<file path="config.mk">
export PLATFORM = asap7
export DESIGN_NAME = bar_shift_pipe
export DESIGN_NICKNAME = d
export VERILOG_FILES = /design/src/rtl/bar_shift_pipe.sv
export SDC_FILE = /design/constraint.sdc
export NUM_CORES = 1
export LEC_CHECK = 0
export ABC_CLOCK_PERIOD_IN_PS = 740
export BUFFER_PORTS_ARGS = -buffer_cell BUFx4_ASAP7_75t_R
export CAP_MARGIN = 5
export CORE_MARGIN = 1
export CORE_UTILIZATION = 40
export CORNER = TC
export CTS_CLUSTER_DIAMETER = 50
export DETAILED_ROUTE_END_ITERATION = 6
export MAX_ROUTING_LAYER = M5
export PLACE_DENSITY = 0.65
export SYNTH_ARGS = -nofsm -noshare
export SYNTH_HDL_FRONTEND = slang
export SYNTH_SLANG_ARGS = --single-unit
</file>
<file path="constraint.sdc">
# times in ps, capacitances in fF
create_clock -name clk -period 740 [get_ports clk]
set_clock_uncertainty 10 [all_clocks]
set_input_delay 74 -clock clk [delete_from_list [all_inputs] [get_ports clk]]
set_output_delay 74 -clock clk [all_outputs]
set_load 1 [all_outputs]
</file>
<file path="src/rtl/bar_shift_pipe.sv">
// bar_shift_pipe: pipelined, parametrised barrel shifter (LSL, LSR, ASR, ROR).
//
// Structure
//   - A log shifter. Stage j shifts by 2**j when in_sh[j] is set.
//   - Stages are grouped REG_EVERY at a time between NSTG register ranks.
//     The last rank drives out_*.
//   - Ranks are bubble-collapsing. A rank loads when it is empty, or when its
//     content moves on in the same cycle.
//   - in_ready depends only on out_ready and the rank valid bits.
//
// Datapath tricks
//   - Every mode runs as a right shift. LSL bit-reverses the operand on entry
//     and bit-reverses the result in the last rank. This keeps one shifter
//     for all four modes.
//   - An amount n >= WIDTH (in_sh[SW] set) is resolved on entry for
//     LSL/LSR/ASR. The operand becomes its fill pattern and no stage shifts
//     afterwards. ROR ignores in_sh[SW] because it rotates by n mod WIDTH.
//
// Optional feature
//   - Define BAR_SHIFT_CARRY_EN to add out_carry.
//   - out_carry is the last bit shifted out, registered together with
//     out_data.
module bar_shift_pipe #(
    parameter int WIDTH     = 16,
    parameter int REG_EVERY = 2
) (
    input  logic                   clk,
    input  logic                   rst,
    input  logic                   in_valid,
    output logic                   in_ready,
    input  logic [WIDTH-1:0]       in_data,
    input  logic [$clog2(WIDTH):0] in_sh,
    input  logic [1:0]             in_op,
    output logic                   out_valid,
    input  logic                   out_ready,
    output logic [WIDTH-1:0]       out_data,
    output logic                   out_zero
`ifdef BAR_SHIFT_CARRY_EN
    ,
    output logic                   out_carry
`endif
);

    // Derived sizes; not overridable.
    localparam int SW   = $clog2(WIDTH);
    localparam int NSTG = (SW + REG_EVERY - 1) / REG_EVERY;

    typedef enum logic [1:0] {
        OP_LSL = 2'b00,
        OP_LSR = 2'b01,
        OP_ASR = 2'b10,
        OP_ROR = 2'b11
    } op_e;

    // Contents of one pipeline rank, apart from its valid bit.
    typedef struct packed {
        op_e             op;
        logic [SW-1:0]   sh;     // in-range shift bits; each rank consumes its own slice
        logic            sign;   // original in_data MSB, used as the ASR fill
`ifdef BAR_SHIFT_CARRY_EN
        logic            carry;  // last bit shifted out so far
`endif
        logic [WIDTH-1:0] data;  // partial result (bit-reversed while op is LSL)
    } slot_t;

    // ------------------------------------------------------------------
    // Helper functions
    // ------------------------------------------------------------------

    // Bit reversal. Lets LSL reuse the right-shift datapath.
    function automatic logic [WIDTH-1:0] bit_rev(input logic [WIDTH-1:0] d);
        logic [WIDTH-1:0] r;
        for (int i = 0; i < WIDTH; i++) begin
            r[i] = d[WIDTH-1-i];
        end
        return r;
    endfunction

    // One past the highest in_sh bit that rank k handles.
    function automatic int stage_hi(input int k);
        return ((k + 1) * REG_EVERY > SW) ? SW : (k + 1) * REG_EVERY;
    endfunction

    // Apply the log-shifter stages [lo, hi) to one rank's contents.
    function automatic slot_t do_stage(input slot_t s, input int lo, input int hi);
        slot_t            r;
        int               amt;
        logic [WIDTH-1:0] low;
        logic [WIDTH-1:0] fill;
        r = s;
        for (int j = 0; j < SW; j++) begin
            if (j >= lo && j < hi && r.sh[j]) begin
                amt = 1 << j;
                // The bits about to leave the bottom, moved to the top.
                // ROR uses them as its fill; the MSB is the last bit out.
                low = r.data << (WIDTH - amt);
                if (r.op == OP_ROR) begin
                    fill = low;
                end else if (r.op == OP_ASR && r.sign) begin
                    fill = ~({WIDTH{1'b1}} >> amt);
                end else begin
                    fill = '0;
                end
`ifdef BAR_SHIFT_CARRY_EN
                r.carry = low[WIDTH-1];
`endif
                r.data = (r.data >> amt) | fill;
            end
        end
        return r;
    endfunction

    // ------------------------------------------------------------------
    // State and combinational nets
    // ------------------------------------------------------------------
    logic [NSTG-1:0] vld;           // rank valid bits
    slot_t           rank_q [NSTG]; // rank contents
    logic            zero_q;        // out_zero, registered with the last rank

    logic [NSTG-1:0] take;          // rank k loads this cycle
    logic [NSTG-1:0] src_vld;       // valid bit offered to rank k
    slot_t           pre;           // operand after entry conditioning
    slot_t           src    [NSTG]; // contents offered to rank k, before its stages
    slot_t           nxt    [NSTG]; // contents offered to rank k, after its stages

    // Load-enable chain. Rank k can load when out_ready is high or when any
    // rank from k to the last is empty, because every rank below the hole
    // moves up one place.
    always_comb begin
        // NOTE: every variable in a combinational block gets a value on every
        // path, here from the accumulator seed, so no latch is inferred.
        logic acc;
        acc = out_ready;
        for (int k = NSTG - 1; k >= 0; k--) begin
            acc     = acc | ~vld[k];
            take[k] = acc;
        end
    end

    assign in_ready = take[0];

    // Entry conditioning: mode decode, LSL reversal, and resolving n >= WIDTH.
    always_comb begin
        pre.op   = op_e'(in_op);
        pre.sh   = in_sh[SW-1:0];
        pre.sign = in_data[WIDTH-1];
        pre.data = (op_e'(in_op) == OP_LSL) ? bit_rev(in_data) : in_data;
`ifdef BAR_SHIFT_CARRY_EN
        pre.carry = 1'b0;
`endif
        if (in_sh[SW]) begin
            if (op_e'(in_op) != OP_ROR) begin
`ifdef BAR_SHIFT_CARRY_EN
                // n == WIDTH: the last bit out is the far end of the operand.
                // This is in_data[0] for LSL (reversed MSB) and in_data[MSB]
                // for LSR/ASR. Beyond WIDTH only fill bits leave.
                if (in_sh[SW-1:0] == '0) begin
                    pre.carry = pre.data[WIDTH-1];
                end else begin
                    pre.carry = (op_e'(in_op) == OP_ASR) && in_data[WIDTH-1];
                end
`endif
                pre.data = ((op_e'(in_op) == OP_ASR) && in_data[WIDTH-1]) ? '1 : '0;
                pre.sh   = '0;
            end else begin
`ifdef BAR_SHIFT_CARRY_EN
                // ROR by exactly WIDTH: the data is unchanged, and the carry is
                // the result MSB.
                if (in_sh[SW-1:0] == '0) begin
                    pre.carry = in_data[WIDTH-1];
                end
`endif
            end
        end
    end

    // Per-rank source selection and stage logic. The last rank also undoes
    // the LSL reversal.
    always_comb begin
        src_vld[0] = in_valid;
        src[0]     = pre;
        for (int k = 1; k < NSTG; k++) begin
            src_vld[k] = vld[k-1];
            src[k]     = rank_q[k-1];
        end
        for (int k = 0; k < NSTG; k++) begin
            nxt[k] = do_stage(src[k], k * REG_EVERY, stage_hi(k));
            if (k == NSTG - 1 && nxt[k].op == OP_LSL) begin
                nxt[k].data = bit_rev(nxt[k].data);
            end
        end
    end

    // Rank registers. Contents change only when a valid operation arrives,
    // so a stalled or drained output keeps its last value.
    always_ff @(posedge clk) begin
        if (rst) begin
            // NOTE: the datapath ranks are reset as well as the valid bits,
            // because out_data, out_zero and the carry must read 0 after reset.
            vld    <= '0;
            zero_q <= 1'b0;
            for (int k = 0; k < NSTG; k++) begin
                rank_q[k] <= '0;
            end
        end else begin
            // NOTE: non-blocking assignments make every rank sample the state
            // its neighbour held before this edge. This is what lets the whole
            // pipeline advance in one cycle.
            for (int k = 0; k < NSTG; k++) begin
                if (take[k]) begin
                    vld[k] <= src_vld[k];
                    if (src_vld[k]) begin
                        rank_q[k] <= nxt[k];
                    end
                end
            end
            if (take[NSTG-1] && src_vld[NSTG-1]) begin
                zero_q <= (nxt[NSTG-1].data == '0);
            end
        end
    end

    assign out_valid = vld[NSTG-1];
    assign out_data  = rank_q[NSTG-1].data;
    assign out_zero  = zero_q;
`ifdef BAR_SHIFT_CARRY_EN
    assign out_carry = rank_q[NSTG-1].carry;
`endif

endmodule
</file>
# Word-level counts from Yosys, hierarchy flattened
# Memories as Yosys holds them, arrays and structs flattened.
# Index checks and enable logic that the tools add are counted.
[op_classes]
n_eq_ne = 5
n_reduce_logical = 6
n_mux = 35
bitwise_logic = 10
[ops]
columns = ["op", "n"]
rows = [
  ["$mux 16", 21],
  ["$mux 23", 2],
  ["$logic_not 16->1", 1],
  ["$or 12x16->16", 1],
  ["$or 14x16->16", 1],
  ["$or 15x16->16", 1],
  ["$or 8x16->16", 1],
  ["$mux 1", 10],
  ["$eq 2x2->1 const B", 4],
  ["$mux 4", 2],
  ["$logic_not 2->1", 2],
  ["$or 1x1->1", 4],
  ["$logic_and 1x1->1", 3],
  ["$ne 2x2->1 const B", 1],
  ["$not 1->1", 2],
]
[totals]
ram_bits = 46
in_bits = 27
elab_cells = 60
n_memories = 1
out_inout_bits = 19
register_bits = 3
[mem_list]
columns = ["name", "depth", "word_bits", "read_ports", "rd_clocked_by_memory_dff", "write_ports", "line_no", "text"]
rows = [
  ["rank_q", 2, 23, 2, 0, 2, "117", "slot_t rank_q [NSTG];"],
]

# Longest topological paths before layout
# Gate-level depths: netlist of run 1.
[logic_depth]
depth_word = 14
depth_mapped = 9

# Worst setup path before layout of run 1
# Ideal clock, no wire load.
[synth_timing]
path_type = "input -> register"
start = "in in_sh[4]"
end = "mem rank_q[0][6] (netlist name)"
setup_time_ps = 21.6
t_arrival_ps = 271.9
stages = 9
slack_ps = 436.5
path_buffers = 3
required_time_ps = 708.4
path_cell_list = "BUFx6f INVx2 AO21x1 BUFx3 AND2x2 BUFx2 OR3x1 AO21x1 OAI21x1"
[synth_rtl]
columns = ["item", "line_no", "text"]
rows = [
  ["start, declared", "32", "input logic [$clog2(WIDTH):0] in_sh,"],
  ["end, declared", "117", ""],
]

==> impl_metrics.yaml, run 1 <==
floorplan:
  core-area_um2: 123.7
  fp.dieH_um: 13.23
  dieArea_um2: 174.9
  ioPinCount: 46
  std_cell_rows: 41
  die_w_um: 13.23
  start_util_pct: 40.73
synth:
  synthAdderAreaFrac_pct: 0.2603
  postSynthNetCount: 454
  yosys_warnings: 1
  ys_ff_latch: 40
  postSynthCellCount: 427
  netlist_area_um2: 50.40
  synth.avg_cell_area_um2: 0.1180
  yosysSeqAreaShare_pct: 23.14
  yosys.area_share.simple_pct: 21.84
  async_flop_share_pct: 0
  yosys.area_share.xor_xnor_pct: 0
  synth_comb_area_leader: "compound AO/OA/AOI/OAI gates"
  synth_compound_area_share_pct: 42.84
  ys_types: 37
  synth_flop_cell: "DFFHQNx1"
clock_tree:
  postCtsSetupBuffers: 0
  cts_sinks: 40
  path_clk_slew_ps: 26
  ctsRootBufferMaster: "BUFx4"
  cts_buffers: 5
  ctsLongestPathBuffers: 2
  htree_num_levels: 2
  ctsResizeCount: 0
  cts_tree: "built"
  insertion_delay_ps: 57
  hold_buffers: 0
finish:
  drive_above_1_share_pct: 37.62
  n_antenna_cell: 0
  mostFrequentLayoutCell: "BUFx4"
  synthToLayoutAreaGrowth_pct: 7.955
  postLayoutCellArea_um2: 54.41
  final_cell_mix: "BUFx4, DFFHQNx1, INVx1"
  fin_nets: 454
outcome:
  status: "complete, no violations"
timing:
  fin_crit_sh_pct: 56.67
  finalSetupViolCount: 0
  rsz0062_at_grt: "false"
  max-slew-margin-rel_pct: 18.52
  finalMaxSlewViolations: 0
  fin_crit_ps: 419.3
  fin_setup_tns_ps: 0
  tightest_slew_ps: 260.7
  final-hold-violation-count: 0
  timing.fmax_mhz: 2385
power_and_ir_drop:
  power.density_nw_per_um2: 3562
  p_switching_w: 0.00005902
  power_switching_share_pct: 30.45
  clkPwrFrac_pct: 27.8
  combPwrFrac_pct: 33.4
  p_int_w: 0.0001347
  ir_drop_v: 0.002018
  p_leak_nw: 45.95
  p_seq_share_pct: 38.8
global_route:
  grt_use_total_pct: 8.554
  grt_pass1_wl_um: 1588
  gr-total-overflow: 0
  grt_max_degree: 37
  grt_pass1_vias: 3434
worst_setup_path:
  r2r_end: "out_zero"
  r2r-start: "rank_q[0][19]"
  critPathArrivalTime_ps: 454
  cp_cell_sequence: "INVx2, OA211x2, NOR2x1, AND5x1, AND4x1, AO32x2"
  start_kind: "flop"
  r2r_cells: 6
  worstSetupPathType: "flop to flop"
  crit_family: "flip-flops"
  path_buf_inv: 1
  critPathMaxFanout: 25
  end_kind: "flop"
  crit_slowest_cell: "DFFHQNx1"
  worstPathRequired_ps: 774
  ff2ff_setup_slack_ps: 321
  critPathMaxStageDelay_ps: 127
route:
  vias: 3736
  drc: 0
  dr.pass1.iters: 4
  routed-wl-m3_um: 481
  drt-initial-drc-count: 104
  drt-m2-wl_um: 386
  ant_nets: 0
  routed_wl_um: 938
  viasPerCell: 7.325
  wl_m4_um: 56
  wire_per_inst_um: 1.839
placed_design:
  place.gp.congestion: 0.6029
  hpwlAfterDp_um: 782.3
  portBuffers: 45
  place_area_um2: 53.19
hold_path:
  hold_path_class: "primary input to flop"
  whs_endpoint: "vld[0]"
  hold_depth: 2
  worstHoldStart: "rst"
run:
  maxCapViolCount: 0
area by class of cell:
| cell class | instances | area [um2] |
|---|---|---|
| Clock inverter | 1 | 0.07290 |
| Timing Repair Buffer | 45 | 4.593 |
| Clock buffer | 7 | 1.152 |
| Tap cell | 82 | 2.391 |
| Sequential cell | 40 | 11.66 |
| Multi-Input combinational cell | 295 | 32.73 |
| Fill cell | 668 | 69.33 |
| Inverter | 40 | 1.808 |
synthesized netlist by cell type, drive strengths merged (12+ instances only):
library cell  instances  area share [%]
AND2                 22             3.8
AND4                 14             2.8
AO21                 35             6.1
AO22                 14             3.7
AO32                 16             3.7
AOI21                17             3.9
BUF                  52             8.3
DFFHQN               40              23
INV                  40             3.6
NAND2                25             4.3
OA21                 28             5.7
OA211                24             5.6
OAI22                12             3.5
OR3                  24             4.2
worst reg2reg max path, stage delays in order, from the launching register on:
cell      delay, ps
DFFHQNx1        127
INVx2            80
OA211x2          74
NOR2x1           18
AND5x1           41
AND4x1           31
AO32x2           28
cell families after synthesis:
group / after synthesis
compound gates: 177
flops: 40
buf+inv: 92
fa+ha+maj: 1
simple gates: 117
worst max path at each step:
stage	from	endpoint	slack (ps)	depth (start not counted)
after floorplan	in_sh[4]	rank_q[0][6]	436	9
after global placement	rank_q[0][19]	out_zero	327	6
after detailed placement	rank_q[0][19]	out_zero	323	6
after CTS	rank_q[0][19]	out_zero	323	6
after global routing	rank_q[0][19]	out_zero	309	6
final	rank_q[0][19]	out_zero	321	6
metal layers:
layer / track usage [%] / vias up / part of all wire [%]
M7: - / - / 0
M6: - / 0 / 0
M5: 1.049 / 0 / 1.5
M4: 1.462 / 18 / 6.0
M3: 14.00 / 164 / 51
M2: 15.22 / 2010 / 41
M1: - / 1544 / -
stage by stage:
step                util (%)  cells  hold slack, ps  power [W]  setup WS, ps
floorplan                  -    427           40.47  0.0001343         436.5
global placement       42.98    502           42.07  0.0001425         326.8
detailed placement     42.98    502           42.16  0.0001429         323.0
CTS                    43.97    510           23.47  0.0001948         322.6
global route           43.97    510           22.67  0.0002002         308.7
finish                 43.97    510           23.90  0.0001938         320.7
power by group through the flow:
stage	Sequential, W	Combinational, W	Clock [W]
global placement	0.0000779	0.0000646	0
finish	0.0000752	0.0000648	0.0000538
global route	0.0000756	0.0000682	0.0000563
CTS	0.0000752	0.0000650	0.0000546
floorplan	0.0000759	0.0000584	0
detailed placement	0.0000780	0.0000649	0
state kept, by name, summed over array words and instances (netlist names):
name / cells
out_zero: 1
rank_q: 37
vld: 2
No activity file was read; power rests on OpenSTA's default activity.
==> inputs of run 2 (changes only) <==
--- a/config.mk
+++ b/config.mk
@@ -5,7 +5,7 @@
 export SDC_FILE = /design/constraint.sdc
 export NUM_CORES = 1
 export LEC_CHECK = 0
-export ABC_CLOCK_PERIOD_IN_PS = 740
+export ABC_CLOCK_PERIOD_IN_PS = 430
 export BUFFER_PORTS_ARGS = -buffer_cell BUFx4_ASAP7_75t_R
 export CAP_MARGIN = 5
 export CORE_MARGIN = 1
==> constraint.sdc (replaced) <==
# times in ps, capacitances in fF
create_clock -name clk -period 430 [get_ports clk]
set_clock_uncertainty 10 [all_clocks]
set_input_delay 43 -clock clk [delete_from_list [all_inputs] [get_ports clk]]
set_output_delay 43 -clock clk [all_outputs]
set_load 1 [all_outputs]
==> run 2 against run 1 <==
  * Setup slack got worse by 210 ps
  * Register-to-register slack got worse by 210 ps
  * Maximum frequency rose by 32%
  * Largest cell class unchanged
  * Cell area rose by 0.11%
  * Sequential share of layout area barely moved
  * Highest routed layer unchanged
  * Critical endpoint unchanged
==> impl_metrics.yaml, run 2 (synthesized netlist as in run 1, its figures left out) <==
outcome:
  status: "complete, no violations"
route:
  wl_m4_um: 51
  routed_wl_um: 959
  ant_nets: 0
  viasPerCell: 7.256
  wire_per_inst_um: 1.862
  drc: 0
  drt-initial-drc-count: 113
  routed-wl-m3_um: 481
  dr.pass1.iters: 4
  vias: 3737
  drt-m2-wl_um: 411
clock_tree:
  ctsResizeCount: 0
  cts_buffers: 5
  path_clk_slew_ps: 24
  insertion_delay_ps: 56
  postCtsSetupBuffers: 0
  ctsRootBufferMaster: "BUFx4"
  cts_tree: "built"
  hold_buffers: 1
  cts_sinks: 40
  htree_num_levels: 2
  ctsLongestPathBuffers: 2
floorplan:
  die_w_um: 13.23
  dieArea_um2: 174.9
  start_util_pct: 40.73
  std_cell_rows: 41
  core-area_um2: 123.7
  ioPinCount: 46
  fp.dieH_um: 13.23
timing:
  fin_crit_ps: 317.1
  fin_ws_ps: 112.9
  timing.fmax_mhz: 3153
  fin_setup_tns_ps: 0
  finalSetupViolCount: 0
  tightest_slew_ps: 143.7
  rsz0062_at_grt: "false"
  max-slew-margin-rel_pct: 55.10
  finalMaxSlewViolations: 0
  final-hold-violation-count: 0
  fin_crit_sh_pct: 73.75
worst_setup_path:
  path_buf_inv: 1
  r2r-start: "rank_q[0][19]"
  end_kind: "flop"
  cp.depth: 7
  r2r_end: "out_zero"
  ff2ff_setup_slack_ps: 113
  crit_family: "compound AO/OA/AOI/OAI gates"
  start_kind: "flop"
  worstSetupStartpoint: "rank_q[0][19]"
  crit_slowest_cell: "DFFHQNx1"
  cp_cell_sequence: "BUFx3, AND2x2, AO211x2, OA211x2, OA22x2, OA211x2, AO32x2"
  worstSetupPathType: "flop to flop"
  critPathMaxStageDelay_ps: 60
  critPathArrivalTime_ps: 360
  crit_path_frequent_cell: "OA211x2"
  worstPathRequired_ps: 472
  critPathMaxFanout: 23
  r2r_cells: 7
  critPathCapture: "out_zero"
finish:
  multi_input_area_um2: 32.73
  largest_reg_flops: 37
  synthToLayoutAreaGrowth_pct: 8.071
  final-seq-area_um2: 11.66
  final_cell_mix: "BUFx4, DFFHQNx1, INVx1"
  fillCellCount: 651
  drive_above_1_share_pct: 38.34
  n_antenna_cell: 0
  mostFrequentLayoutCell: "BUFx4"
  utilization_pct: 44.02
  top_register: "rank_q"
  fin_nets: 459
power_and_ir_drop:
  power.density_nw_per_um2: 5723
  ir_drop_v: 0.003194
  p_leak_nw: 45.96
global_route:
  grt_max_degree: 36
  gr-total-overflow: 0
  grt_pass1_wl_um: 1588
  grt_pass1_vias: 3365
  grt_use_total_pct: 8.692
placed_design:
  hpwlAfterDp_um: 784.5
  portBuffers: 45
  place.gp.congestion: 0.5485
  dp_slack_ps: 87.13
run:
  maxCapViolCount: 0
hold_path:
  hold_path_class: "primary input to flop"
## run 2: cell types whose count changed in the layout (fill, tap and decap cells not counted)
cell and change:
BUFx3 +4, BUFx2 +2, BUFx24 -1
## run 2: cell type report
type	instances	area share [%]
clock buffers	7	1.445
clock inverters	1	0.1338
inverters	40	3.319
multi-input cells	295	60.09
flip-flops and latches	40	21.41
well taps	82	4.390
repair buffers	50	9.208
## run 2: worst reg2reg max path, stage delays in order (launching register included)
cell      delay, ps
DFFHQNx1         60
BUFx3            41
AND2x2           37
AO211x2          23
OA211x2          40
OA22x2           30
OA211x2          38
AO32x2           35
## run 2: worst min path at each step
stage	slack (ps)	from	cells after the start	to
floorplan	28	rst	1	vld[0]
global placement	42	rank_q[0][29]	1	rank_q[0][29]
detailed placement	42	rank_q[0][29]	1	rank_q[0][29]
CTS	5	in_sh[3]	2	rank_q[0][20]
global route	3	in_sh[3]	2	rank_q[0][20]
finish	5	in_sh[3]	2	rank_q[0][20]
## run 2: per-layer routing
metal,share of wire (%),vias up,GRT usage (%)
M4,5.3,16,1.642
M1,-,1554,-
M7,0,-,-
M2,43,2037,15.62
M6,0,0,-
M3,50,130,13.79
M5,1.6,0,1.305
## run 2: where the power goes
group	internal (W)	switching [W]	total, W
Combinational	0.0000576	0.0000566	0.000114
Clock	0.0000340	0.0000362	0.0000702
Sequential	0.000120	0.00000738	0.000127
## run 2: through the flow
stage | instances | power, W | hold slack (ps) | instance area (um2)
2_1_floorplan | 427 | 0.0002311 | 27.71 | 50.40
3_3_place_gp | 506 | 0.0002454 | 41.94 | 53.54
3_5_place_dp | 506 | 0.0002463 | 42.22 | 53.54
4_1_cts | 515 | 0.0003126 | 4.634 | 54.47
5_1_grt | 515 | 0.0003220 | 2.623 | 54.47
6_report | 515 | 0.0003118 | 4.933 | 54.47
==> inputs of run 3 (changes only) <==
--- a/config.mk
+++ b/config.mk
@@ -5,7 +5,7 @@
 export SDC_FILE = /design/constraint.sdc
 export NUM_CORES = 1
 export LEC_CHECK = 0
-export ABC_CLOCK_PERIOD_IN_PS = 430
+export ABC_CLOCK_PERIOD_IN_PS = 280
 export BUFFER_PORTS_ARGS = -buffer_cell BUFx4_ASAP7_75t_R
 export CAP_MARGIN = 5
 export CORE_MARGIN = 1
@@ -14,7 +14,7 @@
 export CTS_CLUSTER_DIAMETER = 50
 export DETAILED_ROUTE_END_ITERATION = 6
 export MAX_ROUTING_LAYER = M5
-export PLACE_DENSITY = 0.65
+export PLACE_DENSITY = 0.67
 export SYNTH_ARGS = -nofsm -noshare
 export SYNTH_HDL_FRONTEND = slang
 export SYNTH_SLANG_ARGS = --single-unit
==> constraint.sdc (replaced) <==
# times in ps, capacitances in fF
create_clock -name clk -period 280 [get_ports clk]
set_clock_uncertainty 10 [all_clocks]
set_input_delay 28 -clock clk [delete_from_list [all_inputs] [get_ports clk]]
set_output_delay 28 -clock clk [all_outputs]
set_load 1 [all_outputs]
==> run 3 against run 2 <==
  * The flow now finishes with violations (setup timing)
  * Combinational power up 76%
  * Sequential power up 53%
  * Cell count up 8.3%
  * Setup slack worse by 130 ps
  * Maximum frequency up 6.6%
  * Sequential cell count unchanged
  * Largest cell class unchanged
==> impl_metrics.yaml, run 3 (synthesized netlist as in run 1, its figures left out) <==
route:
  drc: 0
  routed_wl_um: 1002
  viasPerCell: 6.996
  wire_per_inst_um: 1.796
  dr.pass1.iters: 3
  ant_nets: 0
  drt-initial-drc-count: 120
  vias: 3904
global_route:
  gr-total-overflow: 0
  grt_pass1_vias: 3637
  grt_use_total_pct: 9.076
  grt_pass1_wl_um: 1655
  grt_max_degree: 24
power_and_ir_drop:
  p_switching_w: 0.0001664
  p_seq_share_pct: 34.5
  combPwrFrac_pct: 35.7
  power_switching_share_pct: 29.52
  ir_drop_v: 0.006857
  p_int_w: 0.0003973
  clkPwrFrac_pct: 29.8
  power.density_nw_per_um2: 9466
  p_leak_nw: 54.76
worst_setup_path:
  worstSetupPathType: "flop to flop"
  start_kind: "flop"
  critPathMaxFanout: 13
  worstPathRequired_ps: 324
  end_kind: "flop"
  critPathArrivalTime_ps: 341
floorplan:
  start_util_pct: 40.73
  die_w_um: 13.23
  std_cell_rows: 41
  ioPinCount: 46
  fp.dieH_um: 13.23
  core-area_um2: 123.7
  dieArea_um2: 174.9
clock_tree:
  insertion_delay_ps: 58
  cts_sinks: 40
  path_clk_slew_ps: 26
  ctsLongestPathBuffers: 2
  htree_num_levels: 2
  cts_tree: "built"
  cts_buffers: 5
  ctsRootBufferMaster: "BUFx4"
run:
  maxCapViolCount: 0
timing:
  tightest_slew_ps: 109.1
  finalMaxSlewViolations: 0
  final-hold-violation-count: 0
  fin_crit_ps: 297.5
  hold_slack_ps: 5.187
  max-slew-margin-rel_pct: 65.91
  rsz0062_at_grt: "true"
  fin_ws_ps: -17.51
  timing.fmax_mhz: 3361
  finalSetupViolCount: 1
  fin_crit_sh_pct: 106.3
finish:
  final_cell_mix: "BUFx4, DFFHQNx1, INVx1"
  mostFrequentLayoutCell: "BUFx4"
  top_register: "rank_q"
  n_antenna_cell: 0
  fin_nets: 502
  fillCellCount: 643
  largest_reg_flops: 37
  synthToLayoutAreaGrowth_pct: 18.17
  drive_above_1_share_pct: 44.12
outcome:
  status: "finished, violations left"
  violations: "setup timing"
placed_design:
  hpwlAfterDp_um: 831.5
  portBuffers: 45
  dp_slack_ps: -9.064
  place.gp.congestion: 0.5910
hold_path:
  hold_path_class: "primary input to flop"
run 3: final timing paths:
| kind | start | slack, ps | to | cells past startpoint |
|---|---|---|---|---|
| hold / removal | in_sh[3] | 5 | rank_q[0][20] | 3 |
| setup / recovery | rank_q[0][19] | -18 | out_zero | 7 |
| setup reg to reg | rank_q[0][19] | -18 | out_zero | 7 |
| hold reg to reg | rank_q[0][27] | 41 | rank_q[0][27] | 1 |
run 3: area by class of cell:
| cell class | instances | area (um2) | share of cell area (%) |
|---|---|---|---|
| multi-input cells | 295 | 32.81 | 55.08 |
| flip-flops and latches | 40 | 11.66 | 19.58 |
| repair buffers | 93 | 9.404 | 15.79 |
| well taps | 82 | 2.391 | 4.015 |
| inverters | 40 | 1.808 | 3.035 |
| clock buffers | 7 | 1.385 | 2.326 |
| clock inverters | 1 | 0.1021 | 0.1714 |
run 3: stage by stage:
| step | instance area, um2 | power, W | util, % | instances | TNS (ps) |
|---|---|---|---|---|---|
| 2_1_floorplan | 50.48 | 0.0003557 | - | 427 | -10.68 |
| 3_3_place_gp | 57.43 | 0.0003984 | 46.41 | 543 | -7.657 |
| 3_5_place_dp | 57.43 | 0.0004006 | 46.41 | 543 | -9.064 |
| 4_1_cts | 59.44 | 0.0005646 | 48.04 | 558 | -12.81 |
| 5_1_grt | 59.56 | 0.0005805 | 48.13 | 558 | -19.90 |
| 6_report | 59.56 | 0.0005638 | 48.13 | 558 | -17.51 |
run 3: critical path, stage by stage, from the launching register on:
cell and delay [ps]:
DFFHQNx1 71, INVx2 22, BUFx6f 28, AO211x2 25, OA211x2 38, OA22x2 28
OA211x2 37, AO32x2 34
run 3: layer usage:
| metal | GRT usage (%) | vias up | wire length [um] |
|---|---|---|---|
| M7 | - | - | 0 |
| M6 | - | 0 | 0 |
| M5 | 1.072 | 0 | 13 |
| M4 | 1.552 | 15 | 54 |
| M3 | 15.16 | 167 | 519 |
| M2 | 15.80 | 2082 | 414 |
| M1 | - | 1640 | - |
run 3: repair_timing:
action / 4_1_cts / 5_1_grt
endpoints found under the hold margin: 4 / 0
gates cloned: 1 / 0
hold buffers: 6 / 0
resized for setup: 1 / 3
setup buffers: 0 / 0
setup endpoints to repair: 1 / 1
run 3: power by group through the flow:
stage,combinational (W),clock [W],sequential (W)
floorplan,0.000155,0,0.000201
global placement,0.000197,0,0.000201
detailed placement,0.000199,0,0.000202
CTS,0.000201,0.000169,0.000194
global route,0.000211,0.000174,0.000195
finish,0.000201,0.000168,0.000194
